`config.mk`:
```
export PLATFORM = ihp-sg13g2
export DESIGN_NAME = ray_column_scan
export DESIGN_NICKNAME = d
export VERILOG_FILES = /design/src/rtl/ray_column_scan_pkg.sv /design/src/rtl/ray_column_scan.sv
export SDC_FILE = /design/constraint.sdc
export NUM_CORES = 1
export LEC_CHECK = 0
export BUFFER_PORTS_ARGS = -buffer_cell sg13g2_buf_4
export CAP_MARGIN = 20
export CORE_AREA = 18 18 222 225
export CTS_CLUSTER_DIAMETER = 80
export DETAILED_ROUTE_END_ITERATION = 16
export DIE_AREA = 0 0 240 243
export HOLD_SLACK_MARGIN = 0.05
export MAX_ROUTING_LAYER = Metal4
export PLACE_DENSITY = 0.87
export SLEW_MARGIN = 10
export SYNTH_ARGS = -nofsm -noshare
export SYNTH_HDL_FRONTEND = slang
export SYNTH_SLANG_ARGS = --single-unit
```
`constraint.sdc`:
```
create_clock -name clk -period 1.91 [get_ports clk]
set_input_delay 0.0955 -clock clk [delete_from_list [all_inputs] [get_ports clk]]
set_output_delay 0.0955 -clock clk [all_outputs]
set_load 0.05 [all_outputs]
```
`src/rtl/ray_column_scan_pkg.sv`:
```
// Shared definitions for the ray column scanner: FSM states and fixed-point constants.
package ray_column_scan_pkg;

   // Width of every signed Q8.8 coordinate, offset and distance
   localparam int Q_W = 16;

   // Distance reported for a column whose ray hits no wall
   localparam logic [Q_W-1:0] MISS_DIST = 16'h7FFF;

   typedef enum logic [2:0] {
      IDLE     = 3'd0,
      DIR_REQ  = 3'd1,
      DIR_CAP  = 3'd2,
      WALL_REQ = 3'd3,
      WALL_CAP = 3'd4,
      CAST     = 3'd5,
      EMIT     = 3'd6,
      FINISH   = 3'd7
   } state_t;

endpackage

```
`src/rtl/ray_column_scan.sv`:
```
// Frame scanner: for each screen column, casts one ray against every wall via an
// external combinational caster, keeps the nearest hit, and hands the result out
// over a valid/ready handshake.
module ray_column_scan
   import ray_column_scan_pkg::*;
#(
   parameter int NUM_COLS = 160,
   parameter int WALL_AW  = 6,
   parameter int COL_AW   = 8
) (
   input  logic               clk,
   input  logic               reset_n,
   input  logic               start,
   input  logic [Q_W-1:0]     player_x,
   input  logic [Q_W-1:0]     player_y,
   input  logic [WALL_AW:0]   num_walls,
   output logic [COL_AW-1:0]  dir_addr,
   input  logic [Q_W-1:0]     dir_dx,
   input  logic [Q_W-1:0]     dir_dy,
   output logic [WALL_AW-1:0] wall_addr,
   input  logic [Q_W-1:0]     wall_x3,
   input  logic [Q_W-1:0]     wall_y3,
   input  logic [Q_W-1:0]     wall_x4,
   input  logic [Q_W-1:0]     wall_y4,
   output logic [Q_W-1:0]     rc_x1,
   output logic [Q_W-1:0]     rc_y1,
   output logic [Q_W-1:0]     rc_x2,
   output logic [Q_W-1:0]     rc_y2,
   output logic [Q_W-1:0]     rc_x3,
   output logic [Q_W-1:0]     rc_y3,
   output logic [Q_W-1:0]     rc_x4,
   output logic [Q_W-1:0]     rc_y4,
   input  logic               rc_hit,
   input  logic [Q_W-1:0]     rc_dist,
   input  logic [Q_W-1:0]     rc_uv,
   output logic               col_valid,
   input  logic               col_ready,
   output logic [COL_AW-1:0]  col_idx,
   output logic               col_hit,
   output logic [Q_W-1:0]     col_dist,
   output logic [Q_W-1:0]     col_uv,
   output logic [WALL_AW-1:0] col_wall,
   output logic               busy,
   output logic               done
);

   localparam logic [WALL_AW:0]  MAX_WALLS = (WALL_AW+1)'(1) << WALL_AW;
   localparam logic [COL_AW-1:0] LAST_COL  = COL_AW'(NUM_COLS - 1);

   state_t               state, state_next;
   logic [COL_AW-1:0]    column;
   logic [WALL_AW-1:0]   wall;
   logic [WALL_AW:0]     wall_count;
   logic [Q_W-1:0]       origin_x, origin_y;
   logic [Q_W-1:0]       best_dist, best_uv;
   logic [WALL_AW-1:0]   best_wall;
   logic                 best_hit;
   logic                 more_walls;
   logic                 last_col;

   // Widened so wall+1 cannot wrap when the clamped count is 2^WALL_AW
   assign more_walls = ({1'b0, wall} + (WALL_AW+1)'(1)) < wall_count;
   assign last_col   = (column == LAST_COL);

   // Memory addresses come straight from the loop counters; the memories register the read
   assign dir_addr  = column;
   assign wall_addr = wall;

   // Handshake and status outputs decode the registered state only
   assign col_valid = (state == EMIT);
   assign busy      = (state != IDLE) && (state != FINISH);
   assign done      = (state == FINISH);
   assign col_idx   = column;
   assign col_hit   = best_hit;
   assign col_dist  = best_dist;
   assign col_uv    = best_uv;
   assign col_wall  = best_wall;

   // State register
   always_ff @(posedge clk) begin
      if (!reset_n) state <= IDLE;
      else          state <= state_next;
   end

   // Next-state logic
   always_comb begin
      state_next = state;
      case (state)
         IDLE:     if (start) state_next = DIR_REQ;
         DIR_REQ:  state_next = DIR_CAP;
         DIR_CAP:  state_next = (wall_count == '0) ? EMIT : WALL_REQ;
         WALL_REQ: state_next = WALL_CAP;
         WALL_CAP: state_next = CAST;
         CAST:     state_next = more_walls ? WALL_REQ : EMIT;
         EMIT:     if (col_ready) state_next = last_col ? FINISH : DIR_REQ;
         FINISH:   state_next = IDLE;
         default:  state_next = IDLE;
      endcase
   end

   // Frame inputs, loop counters, caster operands and nearest-hit tracking
   always_ff @(posedge clk) begin
      if (!reset_n) begin
         column     <= '0;
         wall       <= '0;
         wall_count <= '0;
         origin_x   <= '0;
         origin_y   <= '0;
         best_dist  <= '0;
         best_uv    <= '0;
         best_wall  <= '0;
         best_hit   <= 1'b0;
         rc_x1      <= '0;
         rc_y1      <= '0;
         rc_x2      <= '0;
         rc_y2      <= '0;
         rc_x3      <= '0;
         rc_y3      <= '0;
         rc_x4      <= '0;
         rc_y4      <= '0;
      end else begin
         case (state)
            IDLE: begin
               if (start) begin
                  column     <= '0;
                  origin_x   <= player_x;
                  origin_y   <= player_y;
                  wall_count <= (num_walls > MAX_WALLS) ? MAX_WALLS : num_walls;
               end
            end
            DIR_CAP: begin
               rc_x1     <= origin_x;
               rc_y1     <= origin_y;
               rc_x2     <= origin_x + dir_dx;
               rc_y2     <= origin_y + dir_dy;
               best_dist <= MISS_DIST;
               best_uv   <= '0;
               best_wall <= '0;
               best_hit  <= 1'b0;
               wall      <= '0;
            end
            WALL_CAP: begin
               rc_x3 <= wall_x3;
               rc_y3 <= wall_y3;
               rc_x4 <= wall_x4;
               rc_y4 <= wall_y4;
            end
            CAST: begin
               // Strict compare: on a tie the earlier (lower-index) wall stays
               if (rc_hit && (rc_dist < best_dist)) begin
                  best_dist <= rc_dist;
                  best_uv   <= rc_uv;
                  best_wall <= wall;
                  best_hit  <= 1'b1;
               end
               if (more_walls) wall <= wall + WALL_AW'(1);
            end
            EMIT: begin
               if (col_ready && !last_col) column <= column + COL_AW'(1);
            end
            default: ;
         endcase
      end
   end

endmodule

```
==> results of run 1 <==
==> through the flow <==
stage               hold WS, ns  area (um^2)
floorplan                 0.201        23700
global placement          0.269        28900
detailed placement        0.270        28900
CTS                      0.0501        31700
global route             0.0461        32100
finish                   0.0658        32100
==> cell usage after synthesis (3+ instances only) <==
cell / number / share of area
xnor2_1: 38 / 0.025
nand2_1: 218 / 0.072
a21oi_2: 3 / 0.0020
nor4_1: 11 / 0.0054
buf_4: 10 / 0.0066
a21o_1: 7 / 0.0040
xor2_1: 18 / 0.012
a221oi_1: 10 / 0.0066
inv_1: 41 / 0.010
and3_1: 30 / 0.017
nor2b_1: 22 / 0.0090
nand3_1: 17 / 0.0070
buf_2: 15 / 0.0062
mux2_1: 103 / 0.085
nand4_1: 9 / 0.0044
nor2_2: 5 / 0.0025
dfrbpq_1: 223 / 0.50
and2_1: 123 / 0.051
a21oi_1: 131 / 0.054
nor2_1: 69 / 0.023
buf_8: 7 / 0.0075
a22oi_1: 10 / 0.0049
o21ai_1: 63 / 0.026
nand2b_1: 19 / 0.0078
buf_1: 70 / 0.023
nor3_1: 20 / 0.0082
nand3b_1: 13 / 0.0075
or3_1: 7 / 0.0040
nand2_2: 4 / 0.0020
==> per-layer routing <==
metal	GRT usage	share of wire
Metal5	-	0
Metal4	0.0144	0.074
Metal3	0.192	0.40
Metal2	0.357	0.52
==> power by group through the flow <==
stage | combinational (W) | sequential, W | clock (W)
after floorplan | 0.00311 | 0.00893 | 0
after global placement | 0.00552 | 0.00819 | 0
after detailed placement | 0.00567 | 0.00824 | 0
after CTS | 0.00586 | 0.00819 | 0.00365
after global routing | 0.00645 | 0.00830 | 0.00387
final | 0.00604 | 0.00823 | 0.00371
==> logic make-up (layout without fill, tap and decap cells) <==
logic type                count (synthesis)  after routing  share of synthesized area
AOI/OAI and AO/OA                       226            226                     0.0986
xor gates and xnor gates                 56             56                     0.0368
buffers and inverters                   145            668                     0.0561
DFF                                     223            223                      0.495
muxes                                   103            103                     0.0847
other                                     1            223                   0.000329
and+or+nand+nor                         579            579                      0.228
==> sequential cells by signal, summed over array words and instances, names as in the netlist <==
signal	cells
rc_y2	16
col_idx	8
rc_x2	16
col_dist	16
col_uv	16
state	3
origin_y	16
col_hit	1
wall_count	7
rc_x4	16
origin_x	16
wall_addr	6
rc_x1	16
rc_y3	16
col_wall	6
rc_y1	16
rc_y4	16
rc_x3	16
==> layout make-up <==
type,count,area (um^2),share of cell area
multi-input cells,964,9900,0.309
repair buffers,593,7990,0.249
tie cells,223,1620,0.0505
clock inverters,1,5.44,0.000170
flip-flops and latches,223,10900,0.341
clock buffers,33,1390,0.0433
inverters,41,223,0.00696
==> worst max-delay path, cell delays in order <==
cell and delay (ns):
dlygate4sd3_1 0.36, buf_4 0.10, nand2b_1 0.08, a21oi_1 0.08, o21ai_1 0.19, a221oi_1 0.14
o21ai_1 0.13, a22oi_1 0.10, o21ai_1 0.13, a21oi_1 0.06, nor2_2 0.14, buf_1 0.23
mux2_1 0.22
==> repair_timing <==
item,4_1_cts,5_1_grt
endpoints found under the hold margin,86,18
setup endpoints to repair,0,30
hold buffers,87,18
gates resized for setup,0,5
setup buffers,0,8
==> final timing paths <==
| path | to | slack (ns) |
|---|---|---|
| worst min-delay path | rc_y3[1] | 0.07 |
| worst max-delay path | col_uv[10] | 0.03 |
| worst max register to register | rc_y2[14] | 0.04 |
| worst min register to register | rc_y2[7] | 0.30 |
==> results.cfg, run 1 <==
[grt]
grt.overflow.total = 0
grt_usage = 0.188
antenna_found_initial = 0
grt_max_degree = 9
grt_pass1_wl_um = 90700
grt_pass1_vias = 11800

[power]
seqPwrFrac = 0.458
netSwitchingPower_w = 0.00556
pwr-share-comb = 0.336
powerDensity_nw_per_um2 = 561
irDropWorstVdd_mv = 7.41
finalPower_w = 0.0180
leakage_nw = 914
p_int_w = 0.0124
switching_share = 0.309
power.clock.fraction = 0.207

[layout]
layoutNonFillerInstCount = 2078
nets = 2251
diodes = 0
fillCellCount = 1527
final_layout_size_suffix_gt1_frac = 0.211
final_common_cell = buf_4
area_growth_pct = 45.3
final_cell_mix = buf_4 (367), tiehi (223), dfrbpq_1 (222)
fin_util = 0.772

[clock_network]
htree_levels = 2
clock_latency_ns = 0.31
cts_num_sinks = 223
clockBufferDepth = 3
cts_root_buffer = buf_8
clk_pin_slew_ns = 0.03
cts_tree = built
numCtsBuffers = 33

[worst_hold_path]
min_path_cells = 3
hold_start = wall_y3[1]
hold_path_class = in -> reg

[synth]
ys_seq_elements = 223
syn_area_um2 = 22100
syn_avg_cell_area_um2 = 16.6
ys.flop_type = dfrbpq_1
yosysWarnings = 1
synth_cell_types = 40
syn_inst = 1333
yosysSeqAreaShare = 0.495

[placed_design]
place_congestion = 0.754
place_ws_ns = 0.116
port_buffers = 363
place_inst = 1931
dp_hpwl_um = 45300

[floorplanning]
io_pins = 364
die_y_um = 243
initial_core_util = 0.531
core_area_um2 = 41500
row_count = 54
dieWidth_um = 240
die_area_um2 = 58300
tap_cells = 0

[routing]
wire_per_inst_um = 30.7
drtPass1Iterations = 6
wl_metal3_um = 25700
wl_metal2_um = 33500
drt-initial-drc-count = 893
drtAntennaViolNets = 0
viasPerCell = 5.92
vias = 12300
wirelength_um = 63900
post-route-drc-count = 0
metal4_length_um = 4730

[sta]
skew_ns = 0.0106
fin_ws_ns = 0.0295
finalCriticalPeriod_ns = 1.88
hold_viol_final = 0
fanout_violations = 0
setup_viol = 0
tns_ns = 0
slew_violations = 0
tightest_slew_ns = 0.295
timing.final.crit_share = 0.985
maxSlewHeadroom = 0.883
fmax_mhz = 532

[flow_run]
maxCapViolCount = 0

[critical_path]
startpoint = rc_dist[0]
endpoint_kind = flop
rr_startpoint = origin_y[7]
required_ns = 2.09
crit_type = in -> reg
path_max_fanout = 7
rr_worst_depth = 11
worstSetupStartpointType = input port
arrival_ns = 2.06

[outcome]
status = finished clean
No activity file was read; power rests on OpenSTA's default activity.
==> run 2: changes to the inputs <==
==> constraint.sdc (replaced) <==
create_clock -name clk -period 1.91 [get_ports clk]
set_input_delay 0.191 -clock clk [delete_from_list [all_inputs] [get_ports clk]]
set_output_delay 0.191 -clock clk [all_outputs]
set_load 0.05 [all_outputs]
==> run 2 against run 1 <==
  * Clock skew fell by 0.0049 ns
  * Clock power down 2%
  * Total power is 2.1% lower
  * Setup slack better by 0.073 ns
  * Critical path depth is 1 lower
  * Critical endpoint is now col_uv[6]
==> results.cfg, run 2 (synthesis gave the netlist of run 1 again) <==
[clock_network]
cts_tree = built
clockBufferDepth = 3
numCtsBuffers = 33
cts_root_buffer = buf_8
htree_levels = 2
clk_pin_slew_ns = 0.03
cts_num_sinks = 223
clock_latency_ns = 0.30

[layout]
area_growth_pct = 38.7
seq_area_um2 = 10900
diodes = 0
fillCellCount = 1764
final_cell_mix = buf_4 (363), tiehi (223), dfrbpq_1 (221)
multi_input_area_um2 = 9910
final_common_cell = buf_4
nets = 2166
final_layout_size_suffix_gt1_frac = 0.215

[floorplanning]
row_count = 54
io_pins = 364
initial_core_util = 0.531
dieWidth_um = 240
core_area_um2 = 41500
die_area_um2 = 58300
die_y_um = 243
tap_cells = 0

[worst_hold_path]
hold_start = player_x[15]
hold_path_class = in -> reg

[sta]
skew_ns = 0.00565
slew_violations = 0
fmax_mhz = 553
tightest_slew_ns = 0.331
setup_viol = 0
finalCriticalPeriod_ns = 1.81
maxSlewHeadroom = 0.868
fanout_violations = 0
hold_viol_final = 0
tns_ns = 0
fin_ws_ns = 0.103
timing.final.crit_share = 0.946

[power]
leakage_nw = 940
powerDensity_nw_per_um2 = 575
irDropWorstVdd_mv = 15.3

[routing]
drt-initial-drc-count = 628
wire_per_inst_um = 27.9
viasPerCell = 5.54
post-route-drc-count = 0
drtPass1Iterations = 4
vias = 11000
drtAntennaViolNets = 0
wirelength_um = 55500

[critical_path]
required_ns = 2.09
rr_startpoint = col_dist[1]
cp_top_family = compound AO/OA/AOI/OAI gates
startpoint = col_dist[1]
crit_chain = nand2b_1, a21oi_1, o21ai_1, a221oi_1, o21ai_1, a22oi_1, o21ai_1, a21oi_1, nor2_2, buf_2, buf_1, mux2_1
slowest_stage = dfrbpq_1
arrival_ns = 1.99
cp_num_buf_inv = 2
max_stage_delay_ns = 0.21
path_max_fanout = 6
cp_common_cell = o21ai_1
worstSetupStartpointType = flop
crit_type = reg -> reg
endpoint_kind = flop

[grt]
grt_pass1_vias = 11300
grt_usage = 0.170
grt.overflow.total = 0
grt_pass1_wl_um = 82600
grt_max_degree = 9
antenna_found_initial = 0

[placed_design]
dp_hpwl_um = 44500
port_buffers = 363
place_congestion = 0.761
place_ws_ns = 0.0634

[flow_run]
maxCapViolCount = 0

[outcome]
status = finished clean
run 2: changes by cell type in the layout (fill, tap and decap cells not counted), moves of 2 or more:
cell / previous run / this run
dlygate4sd3_1: 105 / 20
buf_1: 106 / 118
buf_2: 12 / 6
buf_4: 367 / 363
buf_8: 8 / 6
run 2: layer usage:
| layer | vias up | wire length (um) | track usage |
|---|---|---|---|
| Metal1 | 5727 | - | - |
| Metal2 | 5003 | 29000 | 0.305 |
| Metal3 | 302 | 24000 | 0.186 |
| Metal4 | 0 | 2520 | 0.0126 |
| Metal5 | - | 0 | - |
run 2: final cells by class:
class,instances,share of cell area
multi-input combinational,964,0.324
clock inverter,1,0.000178
timing repair buffer,508,0.213
tie,223,0.0529
clock buffer,33,0.0453
inverter,41,0.00729
sequential,223,0.357
run 2: what timing repair did:
| item | CTS | global route |
|---|---|---|
| hold buffers | 14 | 6 |
| endpoints found under the hold margin | 14 | 6 |
| gates resized for setup | 0 | 6 |
| setup buffers | 0 | 7 |
| setup endpoints to repair | 0 | 7 |
run 2: where the power goes:
group / internal [W] / total (W) / switching [W]
registers: 0.00761 / 0.00820 / 0.000581
logic: 0.00237 / 0.00576 / 0.00339
clock network: 0.00231 / 0.00364 / 0.00133
run 2: worst paths after layout:
check | depth (start not counted) | slack [ns] | endpoint
max | 12 | 0.10 | col_uv[6]
min | 3 | 0.07 | origin_x[15]
max reg2reg | 12 | 0.10 | col_uv[6]
min reg2reg | 2 | 0.30 | rc_y2[8]
run 2: worst reg2reg max path: cells and delay by family (launching register included):
family,cells,stage delay [ns]
DFF,1,0.21
and+or+nand+nor,2,0.16
muxes,1,0.20
buffers and inverters,2,0.33
AOI/OAI and AO/OA,7,0.80
run 2: stage by stage:
stage / instances / hold WS (ns) / power (W) / utilization / instance area, um^2
CTS: 1980 / 0.0507 / 0.0176 / 0.732 / 30400
finish: 1993 / 0.0741 / 0.0176 / 0.737 / 30600
detailed placement: 1932 / 0.292 / 0.0139 / 0.693 / 28800
floorplan: 1555 / 0.290 / 0.0120 / - / 23700
global route: 1993 / 0.0532 / 0.0183 / 0.737 / 30600
global placement: 1932 / 0.286 / 0.0137 / 0.693 / 28800
==> run 3: changes to the inputs <==
Settings changed: CORE_AREA 18 18 222 225 to 18 18 267 270, DIE_AREA 0 0 240 243 to 0 0 285 288, PLACE_DENSITY 0.87 to 0.63, REMOVE_ABC_BUFFERS set to 1.
==> run 3 against run 2 <==
  * Die area rose by 41%
  * Final cell count rose by 0.20%
  * Clock power rose by 20%
  * First-iteration DRC count fell by 24%
  * Cell area rose by 1.0%
  * Clock-buffer cell count rose by 10
  * Clock skew rose by 0.0013 ns
  * Total power rose by 3.4%
  * Via count fell by 4.1%
  * Non-clock buffer count fell by 9
  * Setup slack improved by 0.062 ns
  * Critical path type unchanged
==> results.cfg, run 3 (synthesis gave the netlist of run 1 again) <==
[layout]
multi_input_area_um2 = 9890
seq_area_um2 = 10900
final_cell_mix = buf_4 (368), dfrbpq_1 (223), tiehi (223)
final_layout_size_suffix_gt1_frac = 0.224
nets = 2163
final_common_cell = buf_4
fillCellCount = 3554
diodes = 0
area_growth_pct = 40.1
fin_area_um2 = 30900

[grt]
grt_usage = 0.116
grt.overflow.total = 0
antenna_found_initial = 0
grt_util_metal3 = 0.140
metal4_usage = 0.000877
metal2_usage = 0.200
grt_pass1_wl_um = 80400
grt.busiest_layer = Metal2
grt_pass1_vias = 11200
grt_max_degree = 9

[placed_design]
dp_hpwl_um = 44000
port_buffers = 363
place_ws_ns = 0.136
place_congestion = 0.660
placed_cell_area_um2 = 28900

[critical_path]
rr_worst_depth = 10
endpoint_kind = flop
cp_top_family = compound AO/OA/AOI/OAI gates
cp.depth = 10
path_max_fanout = 7
slowest_stage = dfrbpq_1
worstSetupStartpointType = flop
rr_startpoint = origin_y[5]
required_ns = 2.08
cp_num_buf_inv = 0
crit_chain = nor2_2, a21o_2, a221oi_1, o21ai_1, a221oi_1, nor4_2, a221oi_1, or4_1, nand4_1, nand3b_1
crit_type = reg -> reg
regToRegEndpoint = rc_y2[15]
r2r_slack_ns = 0.17
arrival_ns = 1.91
cp_common_cell = a221oi_1
max_stage_delay_ns = 0.26

[sta]
rsz0062_at_grt = false
fanout_violations = 0
finalCriticalPeriod_ns = 1.74
skew_ns = 0.00694
fmax_mhz = 573
hold_viol_final = 0
slew_violations = 0
timing.final.crit_share = 0.914
setup_viol = 0
tightest_slew_ns = 0.365
fin_ws_ns = 0.165
maxSlewHeadroom = 0.854

[floorplanning]
io_pins = 364
core_area_um2 = 62000
dieWidth_um = 285
die_y_um = 288
initial_core_util = 0.356
die_area_um2 = 82100
tap_cells = 0
row_count = 66

[clock_network]
cts_root_buffer = buf_8
clockBufferDepth = 3
post_cts_resized = 0
clock_latency_ns = 0.29
numCtsBuffers = 39
hold_buffers = 13
cts_tree = built
clk_pin_slew_ns = 0.03
cts_setup_buffers = 0
htree_levels = 3
cts_num_sinks = 223

[power]
powerDensity_nw_per_um2 = 588
netSwitchingPower_w = 0.00531
seqPwrFrac = 0.448
p_int_w = 0.0129
pwr-share-comb = 0.311
switching_share = 0.292
finalPower_w = 0.0182
leakage_nw = 2170
irDropWorstVdd_mv = 16.3
power.clock.fraction = 0.241

[routing]
wirelength_um = 53200
vias = 10600
post-route-drc-count = 0
wire_per_inst_um = 26.6
drtAntennaViolNets = 0
drt-initial-drc-count = 478
drtPass1Iterations = 5
viasPerCell = 5.30

[worst_hold_path]
min_path_cells = 3
hold_path_class = in -> reg
hold_start = player_x[4]
whs_endpoint = origin_x[4]

[outcome]
status = finished clean

[flow_run]
maxCapViolCount = 0
==> run 3: changes by cell type in the layout (fill, tap and decap cells not counted), sizes merged <==
cell,before,now
inv,42,45
buf,521,527
dlygate4sd3,20,15
==> run 3: layout make-up <==
| class | instances | share of cell area |
|---|---|---|
| repair buffers | 499 | 0.210 |
| inverters | 41 | 0.00722 |
| clock inverters | 4 | 0.000998 |
| tie cells | 223 | 0.0524 |
| multi-input cells | 964 | 0.320 |
| clock buffers | 43 | 0.0560 |
| flip-flops and latches | 223 | 0.353 |
==> run 3: worst min-delay path, cell delays in order <==
cell and delay (ns):
buf_4 0.06, nand2_1 0.03, a21oi_1 0.05
==> run 3: through the flow <==
step | utilization | TNS (ns) | hold WS [ns] | cells
final | 0.498 | 0 | 0.0857 | 1997
after global routing | 0.498 | 0 | 0.0587 | 1997
after CTS | 0.498 | 0 | 0.0515 | 1995
after detailed placement | 0.466 | 0 | 0.292 | 1935
after global placement | 0.466 | 0 | 0.289 | 1935
after floorplan | - | -81.45 | 0.273 | 1451
==> run 3: worst max-delay path by stage <==
stage	from	endpoint	slack (ns)
2_1_floorplan	state[0]	rc_x3[0]	-0.99
3_3_place_gp	rc_dist[10]	col_wall[3]	0.16
3_5_place_dp	rc_dist[9]	col_wall[3]	0.14
4_1_cts	col_dist[9]	col_wall[3]	0.17
5_1_grt	origin_y[8]	rc_y2[15]	0.006
6_report	origin_y[5]	rc_y2[15]	0.17
==> run 3: power by group through the flow <==
stage / Sequential (W) / Clock [W] / Combinational, W
finish: 0.00815 / 0.00438 / 0.00566
global route: 0.00825 / 0.00464 / 0.00618
CTS: 0.00816 / 0.00445 / 0.00571
detailed placement: 0.00821 / 0 / 0.00567
global placement: 0.00818 / 0 / 0.00562
floorplan: 0.00902 / 0 / 0.00281
==> run 3: per-layer routing <==
layer,vias up,wire [um]
Metal1,5728,-
Metal2,4722,27700
Metal3,132,24700
Metal4,0,742
Metal5,-,0
